File: config.mk
export PLATFORM = asap7
export DESIGN_NAME = bcd_conv_arbiter
export DESIGN_NICKNAME = d
export VERILOG_FILES = /design/src/rtl/bcd_conv_arbiter.sv
export SDC_FILE = /design/constraint.sdc
export NUM_CORES = 1
export LEC_CHECK = 0
export BUFFER_PORTS_ARGS = -buffer_cell BUFx2_ASAP7_75t_R
export CORE_ASPECT_RATIO = 1.2
export CORE_MARGIN = 1
export CORE_UTILIZATION = 51
export CORNER = BC
export DETAILED_ROUTE_END_ITERATION = 8
export PLACE_DENSITY = 0.82
export SETUP_SLACK_MARGIN = 15.0
export SLEW_MARGIN = 20
export SYNTH_ARGS = -nofsm -noshare
export SYNTH_HDL_FRONTEND = slang
export SYNTH_SLANG_ARGS = --single-unit
File: constraint.sdc
# times in ps, capacitances in fF
create_clock -name i_clk -period 200 [get_ports i_clk]
set_input_delay 10 -clock i_clk [delete_from_list [all_inputs] [get_ports i_clk]]
set_output_delay 10 -clock i_clk [all_outputs]
set_load 0.5 [all_outputs]
File: src/rtl/bcd_conv_arbiter.sv
// Round-robin front end that shares one binary-to-BCD encoder between
// NUM_REQ requesters. It accepts one operand at a time, drives the encoder
// handshake, returns the result to the winner, and aborts a conversion that
// never completes by resetting the encoder and flagging an error response.
`timescale 1ns/1ps
module bcd_conv_arbiter #(
  parameter int NUM_REQ   = 4,
  parameter int BIN_WIDTH = 16,
  parameter int BCD_WIDTH = 16,
  parameter int TIMEOUT   = 64
) (
  input  logic                         i_clk,
  input  logic                         i_rst,
  input  logic [NUM_REQ-1:0]           i_req,
  input  logic [NUM_REQ*BIN_WIDTH-1:0] i_req_bin,
  output logic [NUM_REQ-1:0]           o_req_ack,
  output logic [NUM_REQ-1:0]           o_rsp_valid,
  output logic [BCD_WIDTH-1:0]         o_rsp_bcd,
  output logic                         o_rsp_err,
  output logic                         o_busy,
  output logic                         o_enc_begin,
  output logic [BIN_WIDTH-1:0]         o_enc_binary,
  output logic                         o_enc_rst,
  input  logic                         i_enc_done,
  input  logic [BCD_WIDTH-1:0]         i_enc_bcd
);

  localparam int GW = (NUM_REQ > 1) ? $clog2(NUM_REQ) : 1;
  localparam int TW = $clog2(TIMEOUT);
  localparam logic [GW-1:0] LAST_INIT = GW'(NUM_REQ - 1);
  // The timer counts WAIT cycles starting at 0; leaving on the cycle it would
  // step to TIMEOUT-1 places RECOVER exactly TIMEOUT cycles after START.
  localparam logic [TW-1:0] TIMER_LAST = TW'(TIMEOUT - 2);

  typedef enum logic [2:0] {
    S_IDLE    = 3'd0,
    S_START   = 3'd1,
    S_WAIT    = 3'd2,
    S_RESP    = 3'd3,
    S_RECOVER = 3'd4
  } state_t;

  state_t state;
  state_t next_state;

  logic [GW-1:0]        last_grant;
  logic [GW-1:0]        grant;
  logic [TW-1:0]        timer;
  logic                 armed;

  logic [BIN_WIDTH-1:0] operand [NUM_REQ];
  logic                 arb_found;
  logic [GW-1:0]        arb_idx;
  logic [GW-1:0]        cand;

  logic                 accept;
  logic                 complete;
  logic                 timeout;

  logic [NUM_REQ-1:0]   ack_nxt;
  logic [NUM_REQ-1:0]   valid_nxt;
  logic                 begin_nxt;
  logic                 err_nxt;
  logic                 enc_rst_nxt;
  logic                 busy_nxt;

  // Split the flat operand bus into one word per requester.
  always_comb begin
    for (int k = 0; k < NUM_REQ; k++) begin
      operand[k] = i_req_bin[k*BIN_WIDTH +: BIN_WIDTH];
    end
  end

  // Round-robin search: first active request after the last served one.
  always_comb begin
    arb_found = 1'b0;
    arb_idx   = '0;
    cand      = '0;
    for (int i = 1; i <= NUM_REQ; i++) begin
      cand = GW'((int'(last_grant) + i) % NUM_REQ);
      if (!arb_found && i_req[cand]) begin
        arb_found = 1'b1;
        arb_idx   = cand;
      end
    end
  end

  // Handshake qualifiers; a real completion beats a timeout in the same cycle.
  always_comb begin
    accept   = (state == S_IDLE) && arb_found;
    complete = (state == S_WAIT) && armed && i_enc_done;
    timeout  = (state == S_WAIT) && !(armed && i_enc_done) && (timer == TIMER_LAST);
  end

  // State register.
  always_ff @(posedge i_clk or posedge i_rst) begin
    if (i_rst) begin
      state <= S_IDLE;
    end else begin
      state <= next_state;
    end
  end

  // Next-state decode.
  always_comb begin
    next_state = state;
    case (state)
      S_IDLE: begin
        if (arb_found) begin
          next_state = S_START;
        end
      end
      S_START: begin
        next_state = S_WAIT;
      end
      S_WAIT: begin
        if (armed && i_enc_done) begin
          next_state = S_RESP;
        end else if (timer == TIMER_LAST) begin
          next_state = S_RECOVER;
        end
      end
      S_RESP: begin
        next_state = S_IDLE;
      end
      S_RECOVER: begin
        next_state = S_IDLE;
      end
      default: begin
        next_state = S_IDLE;
      end
    endcase
  end

  // Next values of the registered handshake outputs.
  always_comb begin
    ack_nxt     = '0;
    valid_nxt   = '0;
    begin_nxt   = 1'b0;
    err_nxt     = 1'b0;
    enc_rst_nxt = 1'b0;
    busy_nxt    = (next_state != S_IDLE);
    if (accept) begin
      ack_nxt[arb_idx] = 1'b1;
    end
    if (state == S_START) begin
      begin_nxt = 1'b1;
    end
    if (complete || timeout) begin
      valid_nxt[grant] = 1'b1;
    end
    if (timeout) begin
      err_nxt     = 1'b1;
      enc_rst_nxt = 1'b1;
    end
  end

  // Output registers for the pulse and status signals.
  always_ff @(posedge i_clk or posedge i_rst) begin
    if (i_rst) begin
      o_req_ack   <= '0;
      o_rsp_valid <= '0;
      o_enc_begin <= 1'b0;
      o_rsp_err   <= 1'b0;
      o_enc_rst   <= 1'b0;
      o_busy      <= 1'b0;
    end else begin
      o_req_ack   <= ack_nxt;
      o_rsp_valid <= valid_nxt;
      o_enc_begin <= begin_nxt;
      o_rsp_err   <= err_nxt;
      o_enc_rst   <= enc_rst_nxt;
      o_busy      <= busy_nxt;
    end
  end

  // Grant bookkeeping; the winner becomes lowest priority once served.
  always_ff @(posedge i_clk or posedge i_rst) begin
    if (i_rst) begin
      grant      <= '0;
      last_grant <= LAST_INIT;
    end else begin
      if (accept) begin
        grant <= arb_idx;
      end
      if (state == S_RESP || state == S_RECOVER) begin
        last_grant <= grant;
      end
    end
  end

  // WAIT timer and armed flag; armed ignores a done left over from before.
  always_ff @(posedge i_clk or posedge i_rst) begin
    if (i_rst) begin
      timer <= '0;
      armed <= 1'b0;
    end else if (state == S_START) begin
      timer <= '0;
      armed <= 1'b0;
    end else if (state == S_WAIT) begin
      if (!i_enc_done) begin
        armed <= 1'b1;
      end
      if (!complete) begin
        timer <= timer + 1'b1;
      end
    end
  end

  // Operand and result holding registers; values persist between transactions.
  always_ff @(posedge i_clk or posedge i_rst) begin
    if (i_rst) begin
      o_enc_binary <= '0;
      o_rsp_bcd    <= '0;
    end else begin
      if (accept) begin
        o_enc_binary <= operand[arb_idx];
      end
      if (complete) begin
        o_rsp_bcd <= i_enc_bcd;
      end else if (timeout) begin
        o_rsp_bcd <= '0;
      end
    end
  end

endmodule
==> metrics.cfg, run 1 <==
[outcome]
status=finished clean

[worst_setup_path]
crit_end=o_enc_binary[2]
endpoint_kind=flip-flop
startpoint_type=flip-flop
required_ps=231
ff2ff_setup_slack_ps=10
reg2reg_to=o_enc_binary[2]
crit_type=reg -> reg
reg2reg_from=last_grant[0]
r2r_cells=6
startpoint=last_grant[0]
path_max_fanout=18
arrival_ps=221

[job]
cap_violations=0

[drt]
drt_wl_total_um=1140
drt.antenna.violating_nets=0
first_pass_iters=4
drc=0
via_count=4057
viasPerCell=6.28
wire_per_inst_um=1.76
drt-initial-drc-count=235

[power]
totalPowerFinal_uw=2130
p_leak_uw=0.0312
powerDensity_mw_per_mm2=32800
ir_worst_vdd_uv=10200

[die]
fp.dieH_um=12.2
die-area_um2=128
start_util_pct=52.3
fp-row-count=37
core_um2=84.7
die_w_um=10.5
ios=131

[sta]
hold_viol=0
setup_tns_ps=0
skew_ps=3.90
max-slew-margin-rel_pct=70.3
finalCriticalPeriod_ps=190
max_freq_ghz=5.26
worst_slew_pin_slew_ps=95.0
holdWs_ps=3.94
setup_viol_count_final=0
fin_crit_sh_pct=95.1
rsz0062_at_grt=true
final_max_slew_viol_count=0

[final_layout]
drive_gt1_share_pct=53.7
antenna_cells=0
final_area_um2=64.9
final_nets=658
area_growth_pct=46.5
fillers=381

[yosys]
syn-cell-area_um2=44.3
synth_area_leaders=DFFASRHQNx1 48%, AO221x1 11%, AND2x2 7.5%
yosysWarnings=1
syn_avg_cell_area_um2=0.148
synth_top_area_share_pct=48.0
async_flop_share_pct=100
syn-instance-count=300
synth_top_cell_by_area=DFFASRHQNx1
ys_ff_latch=56
yosysMostFrequentCell=INVx1
seq_area_frac_synth_pct=48.0
synth_flop_cell=DFFASRHQNx1
synth_commonest_cells=62 x INVx1, 56 x DFFASRHQNx1, 38 x AND2x2
synth.distinct_cells=34

[global_routing]
gr-total-overflow=0
grt_max_degree=34
grt_pass1_wl_um=1740
grtUsageTotal_pct=10.4
grt_pass1_vias=3898

[clock_tree]
cts_max_level=2
clock_latency_ps=43
cts.path.max_buffers=2
clkTransAtPathRegs_ps=33
numCtsBuffers=5
cts-root-buf=BUFx2
clock-sinks=56
cts_tree=built

[place]
place_congestion=0.557
placed_area_um2=57.5
io_buffers=130
hpwlAfterDp_um=782

[hold_path]
hold_class=in -> reg

flip-flops by register name, summed over array words and instances (netlist names):
register,count
o_rsp_bcd,16
armed,1
o_busy,1
o_enc_rst,1
o_enc_begin,1
o_rsp_valid,4
o_enc_binary,16
state,2
grant,2
o_req_ack,4
timer,6
last_grant,2
logic make-up (layout without fill, tap and decap cells):
logic type / Yosys count / in the layout / share of synthesized area (%)
compound gates: 86 / 86 / 24.8
other cells: 1 / 56 / 0.0988
buf+inv: 80 / 297 / 10.5
flops: 56 / 56 / 48.0
simple gates: 75 / 75 / 16.0
xor+xnor: 2 / 2 / 0.725
worst min-delay path by stage:
stage                             start       endpoint  cells after the start
after floorplan            i_enc_bcd[0]   o_rsp_bcd[0]                      1
after global placement     i_enc_bcd[6]   o_rsp_bcd[6]                      2
after detailed placement   i_enc_bcd[6]   o_rsp_bcd[6]                      2
after CTS                 i_enc_bcd[11]  o_rsp_bcd[11]                      4
after global routing       i_enc_bcd[9]   o_rsp_bcd[9]                      4
final                      i_enc_bcd[9]   o_rsp_bcd[9]                      4
power by group:
group          total, µW  switching (µW)  internal, µW
registers            727            77.8           650
logic               1150             542           604
clock network        252             127           125
total               2130             747          1380
what timing repair did:
item | 4_1_cts | 5_1_grt
setup buffers | 6 | 0
endpoints found under the hold margin | 35 | 27
cloned | 1 | 0
resized for setup | 3 | 0
endpoints found under the setup margin | 16 | 16
hold buffers | 44 | 34
placed cells by master, fill, tap and decap left out, types with 2 or more instances in the layout:
master         n
AND2x2        38
AND3x1        11
AO21x1         4
AO221x1       32
AO32x1        16
BUFx12         2
BUFx2        213
BUFx3         17
BUFx6f         2
DFFASRHQNx1   56
INVx1         62
NAND2x1        6
NOR2x1         8
OA211x2       21
OA21x2         3
OAI21x1        4
OR3x1          3
TIEHIx1       56
XNOR2x2        2
cell type report:
type                            count  area, µm²  share of cell area, %
Clock buffer                        8       1.01                   1.55
Inverter                           62       2.71                   4.18
Multi-Input combinational cell    163       18.4                   28.3
Sequential cell                    56       21.2                   32.7
Tap cell                           74       2.16                   3.33
Tie cell                           56       2.45                   3.78
Timing Repair Buffer              227       16.9                   26.1
through the flow:
step	worst slack (ps)	util, %	cells
floorplan	15.3	-	355
global placement	17.3	67.9	553
detailed placement	12.4	67.9	553
CTS	9.86	73.6	612
global route	4.25	76.6	646
finish	9.71	76.6	646
routing by layer:
layer | global-route usage [%] | wire (µm) | vias up | share of wire, %
M1 | - | - | 1537 | -
M2 | 19.8 | 334 | 2114 | 29
M3 | 22.0 | 580 | 343 | 51
M4 | 5.55 | 168 | 63 | 15
M5 | 3.44 | 53 | 0 | 4.7
M6 | 0 | 0 | 0 | 0
M7 | 0 | 0 | - | 0
critical path, stage by stage (launching register included):
cell	delay, ps
DFFASRHQNx1	55
NAND2x1	10
OA211x2	30
OAI21x1	16
BUFx6f	20
AO221x1	23
OA211x2	20
No activity file was read; power rests on OpenSTA's default activity.
==> run 2, diff against run 1 <==
CORE_UTILIZATION = 52   (was 51)
CTS_BUF_LIST = BUFx8_ASAP7_75t_R   (was default)
PLACE_DENSITY = 0.84   (was 0.82)
==> run 2 against run 1 <==
Net effect:
- via count decreased by 4.7%
- core utilization fell by 2.2 points
- clock skew fell by 1.7 ps
- register-to-register slack improved by 2 ps
- fmax up 0.83%
- hold slack gained 0.78 ps
- wire length decreased by 6.0%
==> metrics.cfg, run 2 (synthesized netlist as in run 1, its figures left out) <==
[die]
fp-row-count=37  ; unchanged
die_w_um=10.4  ; -0.78%
fp.dieH_um=12.1  ; -0.81%
start_util_pct=52.9  ; +0.67 points
core_um2=83.6  ; -1.3%
die-area_um2=126  ; -1.6%
ios=131  ; unchanged

[worst_setup_path]
arrival_ps=222  ; about the same
endpoint_kind=flip-flop
required_ps=233  ; +3 ps
cp_top_family=compound AO/OA/AOI/OAI gates
slowest_stage=DFFASRHQNx1
startpoint_type=flip-flop
cp_common_cell=OA211x2
cpPeakStageDelay_ps=52  ; -4 ps
path_buf_inv=0  ; -1
crit_type=reg -> reg
path_max_fanout=33  ; +15
path_cells=NAND2x1 -> OA211x2 -> OR2x6 -> AO221x1 -> OA211x2

[place]
io_buffers=130  ; unchanged
dp_cells=552  ; -0.18%
hpwlAfterDp_um=775  ; -0.86%
place_congestion=0.546  ; -2.1%

[clock_tree]
clock_latency_ps=38  ; -5 ps
numCtsBuffers=5  ; unchanged
cts_max_level=2  ; unchanged
cts-root-buf=BUFx8
clock-sinks=56  ; unchanged
cts_tree=built
clkTransAtPathRegs_ps=15  ; -18 ps
cts.path.max_buffers=2  ; unchanged

[global_routing]
grt_pass1_vias=3725  ; -4.4%
gr-total-overflow=0  ; unchanged
grtUsageTotal_pct=10.2  ; -0.14 points
grt_pass1_wl_um=1700  ; -2.1%
grt_max_degree=36  ; +5.9%

[drt]
drc=0  ; unchanged
first_pass_iters=4  ; unchanged
viasPerCell=6.39  ; +1.7%
drt-initial-drc-count=189  ; -20%
via_count=3866  ; -4.7%
drt.antenna.violating_nets=0  ; unchanged
wire_per_inst_um=1.77  ; +0.39%
drt_wl_total_um=1070  ; -6.0%

[sta]
hold_viol=0  ; unchanged
skew_ps=2.19  ; -1.71 ps
max-slew-margin-rel_pct=68.5  ; -1.8 points
final_max_slew_viol_count=0  ; unchanged
max_freq_ghz=5.30  ; +0.83%
setup_tns_ps=0  ; unchanged
setup_viol_count_final=0  ; unchanged
fin_crit_sh_pct=94.4  ; -0.78 points
worst_slew_pin_slew_ps=101  ; +5.74 ps
finalCriticalPeriod_ps=189  ; -1.57 ps
rsz0062_at_grt=true

[power]
swShare_pct=35.2  ; about the same
ir_worst_vdd_uv=10300  ; +0.36%
clkPwrFrac_pct=13.1  ; +1.2 points
seq_power_share_pct=33.8  ; -0.4 points
p_int_uw=1400  ; +1.5%
totalPowerFinal_uw=2160  ; +1.5%
p_leak_uw=0.0299  ; -4.0%
powerDensity_mw_per_mm2=34700  ; +5.8%
combPwrFrac_pct=53.1  ; -0.8 points
switching_power_uw=759  ; +1.6%

[job]
cap_violations=0  ; unchanged

[hold_path]
hold_class=in -> async

[final_layout]
antenna_cells=0  ; unchanged
final_cells=605  ; -6.3%
final_common_cell=BUFx2
final_nets=617  ; -6.2%
reg.largest.list=o_enc_binary: 16 flops, o_rsp_bcd: 16 flops, timer: 6 flops
final_cell_mix=164 x BUFx2, 62 x INVx1, 56 x DFFASRHQNx1, 56 x TIEHIx1, 38 x AND2x2
drive_gt1_share_pct=50.1  ; -3.6 points
area_growth_pct=40.5
post-route-util_pct=74.4  ; -2.2 points
fillers=379  ; -0.52%
regArea_um2=21.2  ; unchanged
multi_input_area_um2=18.5  ; +0.56%

[outcome]
status=finished clean

==> run 2: power groups by stage <==
stage / clock [µW] / sequential (µW) / combinational (µW)
final: 282 / 730 / 1150
after global routing: 296 / 739 / 1200
after CTS: 285 / 730 / 1080
after detailed placement: 0 / 742 / 1050
after global placement: 0 / 738 / 1040
after floorplan: 0 / 736 / 836
==> run 2: final timing paths <==
check	startpoint	end	cells past startpoint	slack (ps)
worst max-delay path	last_grant[0]	o_enc_binary[4]	5	11
worst min-delay path	i_rst	o_enc_binary[4]	3	5
worst max register to register	last_grant[0]	o_enc_binary[4]	5	11
worst min register to register	grant[1]	grant[1]	1	45
max in group asynchronous	i_rst	timer[1]	4	131
min in group i_clk	i_enc_done	armed	4	7
==> run 2: layer usage <==
| metal | vias up | wire [µm] | track usage (%) |
|---|---|---|---|
| M7 | - | 0 | 0 |
| M2 | 2036 | 325 | 20.0 |
| M4 | 57 | 153 | 5.55 |
| M6 | 0 | 0 | 0 |
| M3 | 316 | 545 | 21.3 |
| M5 | 0 | 45 | 3.27 |
| M1 | 1457 | - | - |
==> run 2: final cells by class <==
type                       count  share of cell area [%]
sequential                    56                    34.1
inverter                      62                    4.36
multi-input combinational    164                    29.7
clock inverter                 2                   0.281
timing repair buffer         185                    22.5
tap                           74                    3.47
clock buffer                   6                    1.69
tie                           56                    3.94
==> run 2: timing repair <==
action / CTS / global route
gates cloned: 0 / 2
hold buffers: 34 / 0
pin swaps: 0 / 1
hold endpoints to repair: 29 / 0
resized for setup: 0 / 4
setup buffers: 2 / 7
setup endpoints to repair: 7 / 16
==> run 2: metrics by stage <==
step | hold WS, ps | setup WS (ps) | instance area, µm²
3_3_place_gp | 26.2 | 17.7 | 57.5
4_1_cts | 5.66 | 16.2 | 61.3
3_5_place_dp | 26.4 | 16.5 | 57.5
6_report | 4.72 | 11.3 | 62.2
2_1_floorplan | 14.5 | 15.3 | 46.7
5_1_grt | 6.61 | 11.2 | 62.2
==> run 2: worst reg2reg max path, stage by stage (launching register included) <==
cell         delay [ps]
DFFASRHQNx1          52
NAND2x1              10
OA211x2              30
OR2x6                26
AO221x1              40
OA211x2              27
==> run 3, diff against run 2 <==
CORE_UTILIZATION = 56   (was 52)
PLACE_DENSITY = 0.89   (was 0.84)
clock period = 240 ps   (was 200 ps; I/O delays follow)
==> run 3 against run 2 <==
Net effect:
- critical path depth increased by 1
- non-clock buffer count shrank 27
- clock power shrank 26%
- cell count shrank 5.3%
- core utilization up 3.8 points
- clock skew is essentially flat
- wire length is 4.7% lower
- sequential share of layout area is 1.6 points higher
- clock-buffer cell count down 1
- flip-flop and latch count unchanged
- die area fell by 5.9%
==> metrics.cfg, run 3 (synthesized netlist as in run 1, its figures left out) <==
[clock_tree]
cts-root-buf=BUFx8
clkTransAtPathRegs_ps=15  ; about the same
cts_resized=0  ; unchanged
cts.path.max_buffers=2  ; unchanged
cts_max_level=2  ; unchanged
cts_tree=built
clock_latency_ps=37  ; about the same
clock-sinks=56  ; unchanged
numCtsBuffers=5  ; unchanged

[power]
powerDensity_mw_per_mm2=28500  ; -18%
ir_worst_vdd_uv=8520  ; -17%
p_leak_uw=0.0275  ; -8.1%

[drt]
via_count=3698  ; -4.3%
viasPerCell=6.45  ; +1.0%
drt.antenna.violating_nets=0  ; unchanged
wire_per_inst_um=1.78  ; +0.65%
first_pass_iters=4  ; unchanged
drc=0  ; unchanged
drt_wl_total_um=1020  ; -4.7%
drt-initial-drc-count=159  ; -16%

[sta]
fin_crit_sh_pct=85.4  ; -8.9 points
setup_viol_count_final=0  ; unchanged
final_max_slew_viol_count=0  ; unchanged
worst_slew_pin_slew_ps=94.7  ; -6.00 ps
max_freq_ghz=4.88  ; -8.0%
hold_viol=0  ; unchanged
max-slew-margin-rel_pct=70.4  ; +1.9 points
finalCriticalPeriod_ps=205  ; +16.3 ps
rsz0062_at_grt=false
skew_ps=2.18  ; -0.00845 ps
holdWs_ps=0.243  ; -4.48 ps
setup_tns_ps=0  ; unchanged

[die]
fp.dieH_um=11.7  ; -3.0%
core_um2=76.0  ; -9.1%
fp-row-count=35  ; -5.4%
start_util_pct=58.2  ; +5.3 points
die-area_um2=119  ; -5.9%
ios=131  ; unchanged
die_w_um=10.1  ; -2.9%

[global_routing]
grt_pass1_wl_um=1620  ; -4.6%
grt_pass1_vias=3626  ; -2.7%
grtUsageTotal_pct=10.5  ; +0.32 points
grt_max_degree=36  ; unchanged
gr-total-overflow=0  ; unchanged

[final_layout]
reg.largest.list=o_enc_binary: 16 flops, o_rsp_bcd: 16 flops, timer: 6 flops
area_growth_pct=34.3
final_common_cell=BUFx2
drive_gt1_share_pct=47.1  ; -3.0 points
final_cell_mix=152 x BUFx2, 63 x INVx1, 56 x DFFASRHQNx1, 56 x TIEHIx1, 38 x AND2x2
final_nets=589  ; -4.5%
fillers=375  ; -1.1%
post-route-util_pct=78.2  ; +3.8 points
multi_input_area_um2=18.4  ; -0.55%
antenna_cells=0  ; unchanged
regArea_um2=21.2  ; unchanged

[worst_setup_path]
path_buf_inv=1  ; +1
cpPeakStageDelay_ps=53  ; +2 ps
slowest_stage=DFFASRHQNx1
cp_common_cell=OA211x2
endpoint_kind=flip-flop
startpoint_type=flip-flop
required_ps=264  ; +31 ps
cp_top_family=compound AO/OA/AOI/OAI gates
path_cells=NAND2x1 -> OA211x2 -> OAI21x1 -> BUFx3 -> AO221x1 -> OA211x2
crit_type=reg -> reg
ff2ff_setup_slack_ps=35  ; +24 ps
arrival_ps=229  ; +7 ps
path_max_fanout=35  ; +6.1%

[place]
io_buffers=130  ; unchanged
hpwlAfterDp_um=787  ; +1.5%
place_congestion=0.574  ; +5.1%

[job]
cap_violations=0  ; unchanged

[outcome]
status=finished clean

[hold_path]
hold_class=in -> reg

-- run 3: cell count changes in the layout (fill, tap and decap cells not counted) --
cell / before / now
BUFx2: 164 / 152
BUFx3: 18 / 6
BUFx6f: 3 / 0
INVx4: 2 / 0
AO21x2: 2 / 1
BUFx8: 6 / 5
INVx1: 62 / 63
INVx2: 0 / 1
INVx3: 0 / 1
-- run 3: report_power, final --
group	switching, µW	leakage (µW)	internal (µW)	total, µW
Clock	111	0.000859	99.5	210
Sequential	70.2	0.00637	544	614
Combinational	424	0.0203	444	868
-- run 3: worst reg2reg max path: stages, from the launching register on --
cell and delay (ps):
DFFASRHQNx1 53, NAND2x1 10, OA211x2 29, OAI21x1 10
BUFx3 31, AO221x1 39, OA211x2 20
-- run 3: path summary, 6_finish.rpt --
| path | start | end | depth (start not counted) |
|---|---|---|---|
| setup / recovery | last_grant[0] | o_enc_binary[6] | 6 |
| hold / removal | i_enc_bcd[15] | o_rsp_bcd[15] | 3 |
| setup reg to reg | last_grant[0] | o_enc_binary[6] | 6 |
| hold reg to reg | grant[1] | grant[1] | 1 |
| max in group asynchronous | i_rst | o_enc_binary[14] | 4 |
| min in group asynchronous | i_rst | grant[1] | 3 |
-- run 3: timing repair --
item,in CTS,in global routing
endpoints found under the hold margin,28,2
endpoints found under the setup margin,0,0
setup buffers,0,0
hold buffers,20,2
-- run 3: routing by layer --
metal	share of wire [%]	wire length, µm	up-vias	track usage, %
M4	16	159	58	5.95
M1	-	-	1399	-
M2	29	295	1921	20.0
M5	5.6	57	0	3.56
M3	50	507	320	22.2
M7	0	0	-	0
M6	0	0	0	0
-- run 3: final cells by class --
class / count / share of cell area, %
Multi-Input combinational cell: 163 / 30.9
Tie cell: 56 / 4.12
Inverter: 62 / 4.56
Clock inverter: 3 / 0.294
Sequential cell: 56 / 35.7
Clock buffer: 5 / 1.47
Timing Repair Buffer: 158 / 19.5
Tap cell: 70 / 3.43
-- run 3: per-stage QoR --
| stage | total power [µW] | worst slack (ps) | cells | area, µm² |
|---|---|---|---|---|
| 2_1_floorplan | 1310 | 55.3 | 355 | 46.7 |
| 3_5_place_dp | 1480 | 39.7 | 543 | 56.8 |
| 5_1_grt | 1750 | 30.7 | 573 | 59.4 |
| 3_3_place_gp | 1460 | 44.0 | 543 | 56.8 |
| 6_report | 1690 | 35.0 | 573 | 59.4 |
| 4_1_cts | 1690 | 36.3 | 571 | 59.3 |
